### src/rtl/two_four_pkg.sv
// Shared types and helpers for the 2:4 pulse decoder.
package two_four_pkg;

    typedef enum logic [1:0] {
        ST_IDLE  = 2'd0,
        ST_DRIVE = 2'd1,
        ST_GAP   = 2'd2
    } state_t;

    localparam logic [3:0] W_IDLE = 4'b0000;

    // 2-bit code to one-hot select line
    function automatic logic [3:0] decode_onehot(input logic [1:0] code);
        logic [3:0] oh;
        oh = 4'b0000;
        oh[code] = 1'b1;
        return oh;
    endfunction

endpackage

### src/rtl/two_four_pulse_decoder_hold_counter.sv
// Loadable down-counter timing the length of a decoded pulse.
// Saturates at zero so a stale decrement can never wrap around.
module hold_counter #(
    parameter int HOLD_W = 8
) (
    input  logic              clk,
    input  logic              rst,
    input  logic              load,
    input  logic [HOLD_W-1:0] load_val,
    input  logic              dec,
    output logic              last
);

    localparam logic [HOLD_W-1:0] ONE = {{(HOLD_W-1){1'b0}}, 1'b1};

    logic [HOLD_W-1:0] count;

    // load has priority over decrement; hold at zero
    always_ff @(posedge clk) begin
        if (rst) begin
            count <= '0;
        end else if (load) begin
            count <= load_val;
        end else if (dec && (count != '0)) begin
            count <= count - ONE;
        end
    end

    assign last = (count == ONE);

endmodule

### src/rtl/two_four_pulse_decoder.sv
// Registered 2:4 decoder emitting a timed one-hot pulse with a
// break-before-make gap, plus an optional auto-scan of all four lines.
//
// state    | meaning
// ---------+--------------------------------------------------------
// ST_IDLE  | W = 0000, ready for a code or a scan step
// ST_DRIVE | W = one-hot of latched code, counter running down
// ST_GAP   | W = 0000, done pulse, scan index advances if scanning
module two_four_pulse_decoder
    import two_four_pkg::*;
#(
    parameter int HOLD_W = 8
) (
    input  logic              clk,
    input  logic              rst,
    input  logic              en,
    input  logic              in_valid,
    output logic              in_ready,
    input  logic [1:0]        Y,
    input  logic [HOLD_W-1:0] hold,
    input  logic              scan,
    output logic [3:0]        W,
    output logic              zero,
    output logic              done
);

    localparam logic [HOLD_W-1:0] HOLD_ONE = {{(HOLD_W-1){1'b0}}, 1'b1};

    state_t            state_q;
    logic [1:0]        code_q;
    logic [1:0]        scan_idx;
    logic              from_scan;
    logic [HOLD_W-1:0] hold_eff;
    logic              accept;
    logic              scan_start;
    logic              start;
    logic [1:0]        start_code;
    logic              ctr_dec;
    logic              ctr_last;

    // a zero hold still produces a one-cycle pulse
    assign hold_eff   = (hold == '0) ? HOLD_ONE : hold;

    assign in_ready   = en && !rst && (state_q == ST_IDLE);
    assign accept     = in_valid && in_ready;
    // an offered code always wins over the scan sequencer
    assign scan_start = (state_q == ST_IDLE) && !accept && scan && en && !rst;
    assign start      = accept || scan_start;
    assign start_code = accept ? Y : scan_idx;
    assign ctr_dec    = en && (state_q == ST_DRIVE);

    hold_counter #(
        .HOLD_W (HOLD_W)
    ) u_hold_counter (
        .clk      (clk),
        .rst      (rst),
        .load     (start),
        .load_val (hold_eff),
        .dec      (ctr_dec),
        .last     (ctr_last)
    );

    // sequencing FSM with registered W / zero / done
    always_ff @(posedge clk) begin
        if (rst) begin
            state_q   <= ST_IDLE;
            code_q    <= 2'b00;
            scan_idx  <= 2'b00;
            from_scan <= 1'b0;
            W         <= W_IDLE;
            zero      <= 1'b1;
            done      <= 1'b0;
        end else if (!en) begin
            // abort: drop the line at once, no done, scan position kept
            state_q <= ST_IDLE;
            W       <= W_IDLE;
            zero    <= 1'b1;
            done    <= 1'b0;
        end else begin
            case (state_q)
                ST_IDLE: begin
                    done <= 1'b0;
                    if (start) begin
                        state_q   <= ST_DRIVE;
                        code_q    <= start_code;
                        from_scan <= scan_start;
                        W         <= decode_onehot(start_code);
                        zero      <= 1'b0;
                    end else begin
                        W    <= W_IDLE;
                        zero <= 1'b1;
                    end
                end
                ST_DRIVE: begin
                    if (ctr_last) begin
                        state_q <= ST_GAP;
                        W       <= W_IDLE;
                        zero    <= 1'b1;
                        done    <= 1'b1;
                    end else begin
                        W    <= decode_onehot(code_q);
                        zero <= 1'b0;
                        done <= 1'b0;
                    end
                end
                ST_GAP: begin
                    state_q <= ST_IDLE;
                    W       <= W_IDLE;
                    zero    <= 1'b1;
                    done    <= 1'b0;
                    if (from_scan) begin
                        scan_idx <= scan_idx + 2'd1;
                    end
                end
                default: begin
                    state_q <= ST_IDLE;
                    W       <= W_IDLE;
                    zero    <= 1'b1;
                    done    <= 1'b0;
                end
            endcase
        end
    end

endmodule

### config.mk
export PLATFORM = ihp-sg13g2
export DESIGN_NAME = two_four_pulse_decoder
export DESIGN_NICKNAME = d
export VERILOG_FILES = /design/src/rtl/two_four_pkg.sv /design/src/rtl/two_four_pulse_decoder_hold_counter.sv /design/src/rtl/two_four_pulse_decoder.sv
export SDC_FILE = /design/constraint.sdc
export NUM_CORES = 1
export LEC_CHECK = 0
export ABC_AREA = 1
export BUFFER_PORTS_ARGS = -buffer_cell sg13g2_buf_2
export CAP_MARGIN = 10
export CORE_MARGIN = 20
export CORE_UTILIZATION = 45
export CTS_CLUSTER_SIZE = 4
export DETAILED_ROUTE_END_ITERATION = 16
export MAX_ROUTING_LAYER = Metal4
export PLACE_DENSITY = 0.69
export SYNTH_ARGS = -nofsm -noshare
export SYNTH_HDL_FRONTEND = slang
export SYNTH_HIERARCHICAL = 1
export SYNTH_SLANG_ARGS = --single-unit
### constraint.sdc
create_clock -name clk -period 0.9 [get_ports clk]
set_input_delay 0.135 -clock clk [delete_from_list [all_inputs] [get_ports clk]]
set_output_delay 0.135 -clock clk [all_outputs]
set_load 0.01 [all_outputs]
### ihp-sg13g2_excerpts/config.mk
# From ihp-sg13g2/config.mk (excerpt)
# The design's config.mk overrides what is set with ?=.
export DONT_USE_CELLS += \
sg13g2_lgcp_1 \
sg13g2_sighold \
sg13g2_slgcp_1 \
sg13g2_dfrbp_2
export IO_PLACER_V ?= Metal2
export IO_PLACER_H ?= Metal3
export CORE_MARGIN ?= 17.5
export PLACE_DENSITY ?= 0.65
export MIN_ROUTING_LAYER    ?= Metal2
export MAX_ROUTING_LAYER    ?= Metal5
### ihp-sg13g2_excerpts/tech.lef
# From ihp-sg13g2/lef/sg13g2_tech.lef (excerpt)
LAYER Metal2
  TYPE ROUTING ;
  DIRECTION VERTICAL ;
  PITCH 0.48 ;
  WIDTH 0.20 ;
END Metal2
LAYER Metal3
  TYPE ROUTING ;
  DIRECTION HORIZONTAL ;
  PITCH 0.42 ;
  WIDTH 0.20 ;
END Metal3
LAYER Metal4
  TYPE ROUTING ;
  DIRECTION VERTICAL ;
  PITCH 0.48 ;
  WIDTH 0.20 ;
END Metal4
LAYER Metal5
  TYPE ROUTING ;
  DIRECTION HORIZONTAL ;
  PITCH 0.42 ;
  WIDTH 0.20 ;
END Metal5
# From ihp-sg13g2/lef/sg13g2_stdcell.lef (excerpt)
SITE CoreSite
  CLASS CORE ;
  SIZE 0.48 BY 3.78 ;
END CoreSite
### ihp-sg13g2_excerpts/setRC.tcl
# From ihp-sg13g2/setRC.tcl (excerpt)
# Resistance in kohm and capacitance in pF, per um of wire. Final timing uses extracted values instead.
set_layer_rc -layer Metal2 -resistance 2.53519E-03 -capacitance 1.69121E-04
set_layer_rc -layer Metal3 -resistance 1.54329E-03 -capacitance 1.82832E-04
set_layer_rc -layer Metal4 -resistance 6.31424E-04 -capacitance 1.66454E-04
set_layer_rc -layer Metal5 -resistance 6.84051E-04 -capacitance 8.57431E-05
set_wire_rc -signal -resistance 2.07259E-03 -capacitance 1.73072E-04
set_wire_rc -clock -resistance 2.48603E-03 -capacitance 1.44812E-04
### ihp-sg13g2_excerpts/cells.lib
/* Excerpt of the cell library that the flow read, with its values unchanged. It holds, for a
   selection of cell families, the type with the most total area after synthesis. Some cells of the
   worst setup path after synthesis are included. Some of that path's arcs have their delay table,
   with only the index points near the path's slews and loads. Of an arc's conditions, only those
   that set its delay on the path are kept. The other tables are samples, cut to their first index
   points. Other cells, attributes and tables are omitted. */
/* ihp-sg13g2/lib/sg13g2_stdcell_typ_1p20V_25C.lib */
library (sg13g2_stdcell_typ_1p20V_25C) {
  delay_model : table_lookup;
  capacitive_load_unit (1,pf);
  leakage_power_unit : "1pW";
  time_unit : "1ns";
  voltage_unit : "1V";
  nom_temperature : 25;
  nom_voltage : 1.2;
  operating_conditions (sg13g2_stdcell_typ_1p20V_25C) {
    process : 1;
    temperature : 25;
    voltage : 1.2;
  }
  power_lut_template (POWER_7x7ds1) {
    variable_1 : input_transition_time;
    variable_2 : total_output_net_capacitance;
  }
  lu_table_template (TIMING_DELAY_7x7ds1) {
    variable_1 : input_net_transition;
    variable_2 : total_output_net_capacitance;
  }
  power_lut_template (passive_POWER_7x1ds1) {
    variable_1 : input_transition_time;
  }
  cell (sg13g2_a21oi_1) {
    area : 9.072;
    cell_leakage_power : 114.477;
    pin (Y) {
      direction : "output";
      function : "!((A1*A2)+B1)";
    }
    pin (A1) {
      direction : "input";
      capacitance : 0.00301392;
    }
    pin (A2) {
      direction : "input";
      capacitance : 0.00304949;
    }
    pin (B1) {
      direction : "input";
      capacitance : 0.00287829;
    }
  }
  cell (sg13g2_a21oi_2) {
    area : 14.5152;
    pin (Y) {
      direction : "output";
      function : "!((A1*A2)+B1)";
      timing () {
        related_pin : "B1";
        timing_sense : negative_unate;
        timing_type : combinational;
        when : "(A1 * !A2)";
        cell_rise (TIMING_DELAY_7x7ds1) {
          index_1 ("0.0186, 0.0966, 0.174");
          index_2 ("0.001, 0.0468");
          values ( \
            "0.0401992, 0.177198", \
            "0.0660543, 0.212434", \
            "0.0811689, 0.246335" \
          );
        }
      }
    }
    pin (A1) {
      direction : "input";
      capacitance : 0.00581304;
    }
    pin (A2) {
      direction : "input";
      capacitance : 0.00608028;
    }
    pin (B1) {
      direction : "input";
      capacitance : 0.00564011;
    }
  }
  cell (sg13g2_buf_4) {
    area : 14.5152;
    pin (X) {
      direction : "output";
      function : "A";
      timing () {
        related_pin : "A";
        timing_sense : positive_unate;
        timing_type : combinational;
        cell_rise (TIMING_DELAY_7x7ds1) {
          index_1 ("0.174, 0.3294");
          index_2 ("0.001, 0.0936");
          values ( \
            "0.142069, 0.221334", \
            "0.186016, 0.270647" \
          );
        }
      }
    }
    pin (A) {
      direction : "input";
      capacitance : 0.00370215;
    }
  }
  cell (sg13g2_dfrbpq_1) {
    area : 48.9888;
    cell_leakage_power : 510.516;
    pin (Q) {
      direction : "output";
      function : "IQ";
      timing () {
        related_pin : "CLK";
        timing_sense : non_unate;
        timing_type : rising_edge;
        cell_fall (TIMING_DELAY_7x7ds1) {
          index_1 ("0.0186, 0.0966");
          index_2 ("0.001, 0.0234");
          values ( \
            "0.154285, 0.209118", \
            "0.191894, 0.246853" \
          );
        }
      }
    }
    pin (CLK) {
      direction : "input";
      capacitance : 0.00276968;
      internal_power () {
        rise_power (passive_POWER_7x1ds1) {
          index_1 ("0.0186, 0.0966");
          values ( \
            "0.0110468, 0.0106605" \
          );
        }
      }
    }
    pin (D) {
      direction : "input";
      capacitance : 0.00141962;
    }
    pin (RESET_B) {
      direction : "input";
      capacitance : 0.00508666;
    }
    ff (IQ,IQN) {
      clear : "RESET_B'";
      clocked_on : "CLK";
      next_state : "D";
    }
  }
  cell (sg13g2_inv_1) {
    area : 5.4432;
    cell_leakage_power : 63.0032;
    pin (Y) {
      direction : "output";
      function : "!(A)";
    }
    pin (A) {
      direction : "input";
      capacitance : 0.00286745;
    }
  }
  cell (sg13g2_nand2_1) {
    area : 7.2576;
    cell_leakage_power : 81.2456;
    pin (Y) {
      direction : "output";
      function : "!(A*B)";
      timing () {
        related_pin : "B";
        timing_sense : negative_unate;
        timing_type : combinational;
        cell_fall (TIMING_DELAY_7x7ds1) {
          index_1 ("0.0186, 0.0966");
          index_2 ("0.001, 0.0234");
          values ( \
            "0.0350609, 0.128175", \
            "0.0596944, 0.16506" \
          );
        }
      }
      internal_power () {
        related_pin : "B";
        rise_power (POWER_7x7ds1) {
          index_1 ("0.0186, 0.0966, 0.174");
          index_2 ("0.001, 0.0234, 0.039");
          values ( \
            "0.00191815, 0.00206323, 0.00203896", \
            "0.00176814, 0.00192937, 0.00193448", \
            "0.00188254, 0.00186873, 0.00190522" \
          );
        }
      }
    }
    pin (A) {
      direction : "input";
      capacitance : 0.00288593;
    }
    pin (B) {
      direction : "input";
      capacitance : 0.00297812;
    }
  }
  cell (sg13g2_nand2_2) {
    area : 10.8864;
    pin (Y) {
      direction : "output";
      function : "!(A*B)";
      timing () {
        related_pin : "B";
        timing_sense : negative_unate;
        timing_type : combinational;
        cell_fall (TIMING_DELAY_7x7ds1) {
          index_1 ("0.0186, 0.0966, 0.174, 0.3294");
          index_2 ("0.001, 0.0468, 0.078");
          values ( \
            "0.0335398, 0.133185, 0.199677", \
            "0.0573555, 0.170153, 0.237361", \
            "0.0707263, 0.201703, 0.271956", \
            "0.0874377, 0.253501, 0.332187" \
          );
        }
      }
    }
    pin (A) {
      direction : "input";
      capacitance : 0.00559162;
    }
    pin (B) {
      direction : "input";
      capacitance : 0.00571313;
    }
  }
  cell (sg13g2_nor2_2) {
    area : 10.8864;
    pin (Y) {
      direction : "output";
      function : "!(A+B)";
      timing () {
        related_pin : "B";
        timing_sense : negative_unate;
        timing_type : combinational;
        cell_rise (TIMING_DELAY_7x7ds1) {
          index_1 ("0.0186, 0.0966");
          index_2 ("0.001, 0.0234, 0.039");
          values ( \
            "0.0310609, 0.0993172, 0.144975", \
            "0.0515849, 0.133242, 0.179925" \
          );
        }
      }
    }
    pin (A) {
      direction : "input";
      capacitance : 0.00580332;
    }
    pin (B) {
      direction : "input";
      capacitance : 0.00560432;
    }
  }
  cell (sg13g2_nor2b_1) {
    area : 9.072;
    cell_leakage_power : 130.258;
    pin (Y) {
      direction : "output";
      function : "!(A+!B_N)";
      timing () {
        related_pin : "B_N";
        timing_sense : positive_unate;
        timing_type : combinational;
        cell_fall (TIMING_DELAY_7x7ds1) {
          index_1 ("0.0186, 0.0966");
          index_2 ("0.001, 0.0234");
          values ( \
            "0.0589287, 0.112919", \
            "0.0923238, 0.147495" \
          );
        }
      }
    }
    pin (A) {
      direction : "input";
      capacitance : 0.00292348;
    }
    pin (B_N) {
      direction : "input";
      capacitance : 0.00226593;
    }
  }
}
Use of the excerpt's cells after synthesis
instances and area
  cell              count  total area (um^2)
  dfrbpq_1          21     1028.8
  nand2_1           21     152.4
  a21oi_1           15     136.1
  inv_1             25     136.1
  nor2b_1           15     136.1
  nor2_2            6      65.3
  nand2_2           2      21.8
  a21oi_2           1      14.5
  buf_4             1      14.5
  other types (15)  57     540.7
  total             164    2246.2

Slew, load and delay along the worst setup path after synthesis
No wires, ideal clock.

start of the path
  path type = register to register
  clock arrival at the launching flip-flop = 0.0000 ns

arc by arc
  cell      arc     edges       input slew (ns)  fanout  output load (pF)  arc delay (ns)
  dfrbpq_1  CLK->Q  rise->fall  0.0000           4       0.0136            0.1762
  nor2_2    B->Y    fall->rise  0.0507           6       0.0215            0.1070
  nand2_2   B->Y    rise->fall  0.1085           3       0.0115            0.0858
  a21oi_2   B1->Y   fall->rise  0.0631           11      0.0376            0.1688
  buf_4     A->X    rise->rise  0.1816           10      0.0304            0.1695
  nand2_1   B->Y    rise->fall  0.0535           1       0.0022            0.0515
  nor2b_1   B_N->Y  fall->fall  0.0292           1       0.0030            0.0684
  a21oi_1   A1->Y   fall->rise  0.0294           1       0.0014            0.0529

at the end point
  arrival time = 0.8802 ns
  data required time = 0.7774 ns
  path slack = -0.1028 ns

==> impl_metrics.py <==
metrics = {
    "run_status": {
        "status": "finished with violations",
        "violations": "setup timing",
    },
    "synth": {
        "synth.most_common_cell": "inv_1",
        "ys_seq_area_share_pct": 45.8,
        "ys_warn_count": 4,
        "synth.area.top_cells": "dfrbpq_1 46%, nand2_1 6.8%, inv_1 6.1%, a21oi_1 6.1%, nor2b_1 6.1%",
        "synth_top_cell_by_area": "dfrbpq_1",
        "synth_top_cells_by_count": "25 x inv_1, 21 x dfrbpq_1, 21 x nand2_1",
        "syn_area_per_cell_um2": 13.7,
        "syn-instance-count": 164,
        "ys_seq_elements": 21,
        "synth_ff_type": "dfrbpq_1",
        "synth_top_area_share_pct": 45.8,
        "ys_types": 24,
        "synth_area_um2": 2250,
    },
    "route": {
        "via_per_inst": 4.96,
        "drc": 0,
        "wire_per_inst_um": 17.6,
        "ant_nets": 0,
        "first_pass_iters": 4,
        "num_vias": 1239,
        "wl_um": 4400,
        "drtIter0Drc": 42,
    },
    "place": {
        "portBuffers": 21,
        "hpwlAfterDp_um": 3420,
        "place_area_um2": 2800,
        "gp_congestion": 0.569,
    },
    "critical_path": {
        "cpMaxStageDelayCell": "dfrbpq_2",
        "crit_family": "simple AND/OR/NAND/NOR gates",
        "r2r_end": "W[2]",
        "cpPeakStageDelay_ns": 0.21,
        "start_kind": "register",
        "end_kind": "register",
        "arrival_ns": 1.09,
        "regToRegSetupSlack_ns": -0.12,
        "worst-path-buf-inv": 1,
        "path_cells": "nor2_2, nand2_2, a21oi_2, buf_2, nand3_1, nor2b_1, nor2b_1, nor2b_1",
        "crit_required_ns": 0.97,
        "rr_startpoint": "state_q[1]",
        "crit_path_max_fanout": 4,
        "crit_type": "reg2reg",
        "cp_common_cell": "nor2b_1",
        "reg2regPathDepth": 8,
    },
    "global_routing": {
        "grt_use_total_pct": 7.36,
        "antenna_found_initial": 0,
        "grt_max_degree": 9,
        "overflow": 0,
        "grt_pass1_wl_um": 7210,
        "grt_pass1_vias": 1366,
    },
    "timing": {
        "fin_skew_ns": 0.00828,
        "fin_hold_ws_ns": 0.136,
        "max_freq_ghz": 0.983,
        "setup_viol": 14,
        "finalHoldViolCount": 0,
        "layout_setup_ws_ns": -0.118,
        "relSlewSlack_pct": 93.9,
        "worst_pin_slew_ns": 0.154,
        "report.final.slew_viol_count": 0,
        "period_needed_ns": 1.02,
        "rsz0062_at_grt": "yes",
        "drv_fanout": 0,
        "fin_crit_sh_pct": 113,
    },
    "clock_network": {
        "cts_tree": "built",
        "clock-root-buffer": "buf_4",
        "cts.path.max_buffers": 2,
        "cts_buffers": 5,
        "clkSlewWorstSetupHoldPaths_ns": 0.05,
        "cts_sinks": 21,
        "htree_levels": 2,
        "insertion_delay_ns": 0.20,
    },
    "min_path": {
        "hp-start": "hold[7]",
        "worstHoldEndpoint": "u_hold_counter/count[7]",
        "hp-class": "in2reg",
        "min_path_cells": 3,
    },
    "pwr": {
        "p_total_mw": 2.14,
        "leakagePower_nw": 104,
        "powerDensity_nw_per_um2": 700,
        "peakVddDrop_mv": 5.07,
    },
    "floorplan": {
        "core_um2": 4500,
        "die_h_um": 111,
        "start_util_pct": 49.9,
        "die_w_um": 111,
        "num_rows": 17,
        "nWellTaps": 0,
        "die_area_um2": 12200,
        "ios": 22,
    },
    "finish": {
        "synthToLayoutAreaGrowth_pct": 35.9,
        "drive_gt1_share_pct": 24.0,
        "stdcell_area_um2": 3050,
        "fin_nets": 264,
        "diodes": 0,
    },
    "flow_run": {
        "maxCapViolations": 0,
    },
}
## state kept, by name, indices dropped and copies added (netlist names)
name	cells
scan_idx	2
code_q	2
zero	1
done	1
W	4
u_hold_counter/count	8
from_scan	1
state_q	2
## placed cells by master (no fill, tap or decap), drive strengths merged, types with 3 or more instances in the layout
| cell type | synthesis | layout |
|---|---|---|
| buf | 1 | 65 |
| nand3 | 12 | 12 |
| a21oi | 16 | 16 |
| nand4 | 4 | 4 |
| xnor2 | 3 | 3 |
| tiehi | 2 | 21 |
| nand2b | 3 | 3 |
| nor2 | 16 | 16 |
| nand2 | 23 | 23 |
| nor2b | 16 | 16 |
| dfrbpq | 21 | 21 |
| nor3 | 11 | 11 |
| inv | 26 | 29 |
| o21ai | 6 | 6 |
## how the worst max path moves through the flow
stage / from / to / cells past startpoint / slack, ns
finish: state_q[1] / W[2] / 8 / -0.12
global route: state_q[1] / W[1] / 8 / -0.17
CTS: state_q[1] / u_hold_counter/count[4] / 9 / -0.07
detailed placement: en / u_hold_counter/count[5] / 10 / -0.12
global placement: en / u_hold_counter/count[5] / 10 / -0.08
floorplan: state_q[1] / u_hold_counter/count[6] / 7 / -0.07
## worst reg2reg max path: cells and delay by family (launching register included)
kind            cells  stage delay (ns)
compound gates      1             0.10
buf+inv             1             0.12
flops               1             0.21
simple gates        6             0.46
## layer usage
layer / track usage, % / share of wire (%) / up-vias / wire (µm)
Metal5: - / 0 / - / 0
Metal4: 0 / 3.3 / 0 / 144
Metal3: 8.03 / 39 / 30 / 1710
Metal2: 13.8 / 58 / 514 / 2550
Metal1: - / - / 695 / -
## final cells by class
type	count	area, µm²
Clock buffer	5	72.6
Clock inverter	3	16.3
Fill cell	245	1450
Inverter	26	151
Multi-Input combinational cell	114	1080
Sequential cell	21	1030
Tie cell	21	152
Timing Repair Buffer	60	552
## where the power goes
part | internal (mW) | switching [mW] | total, mW
combinational | 0.167 | 0.199 | 0.366
sequential | 1.32 | 0.0191 | 1.34
clock | 0.215 | 0.220 | 0.435
total | 1.70 | 0.438 | 2.14
## cells by family after synthesis
logic type / count (synthesis) / synth area share, %
buf+inv: 27 / 7.19
xor+xnor: 3 / 1.94
simple gates: 88 / 34.7
compound gates: 23 / 9.69
flops: 21 / 45.8
other cells: 2 / 0.646
## metrics by stage
step | util [%] | worst slack (ns) | std cells | setup TNS, ns
finish | 67.8 | -0.118 | 250 | -1.06
global route | 67.8 | -0.172 | 250 | -1.92
CTS | 66.0 | -0.0680 | 248 | -0.608
detailed placement | 62.1 | -0.124 | 234 | -1.21
global placement | 62.1 | -0.0761 | 234 | -0.763
floorplan | - | -0.0674 | 183 | -0.534
## timing repair
action / 4_1_cts / 5_1_grt
hold buffers: 0 / 0
resized for setup: 10 / 11
hold endpoints to repair: 0 / 0
setup buffers: 6 / 3
endpoints found under the setup margin: 15 / 18
gates cloned: 0 / 0
pin swaps: 2 / 4
Note: power is estimated with default switching activity, not from simulation.
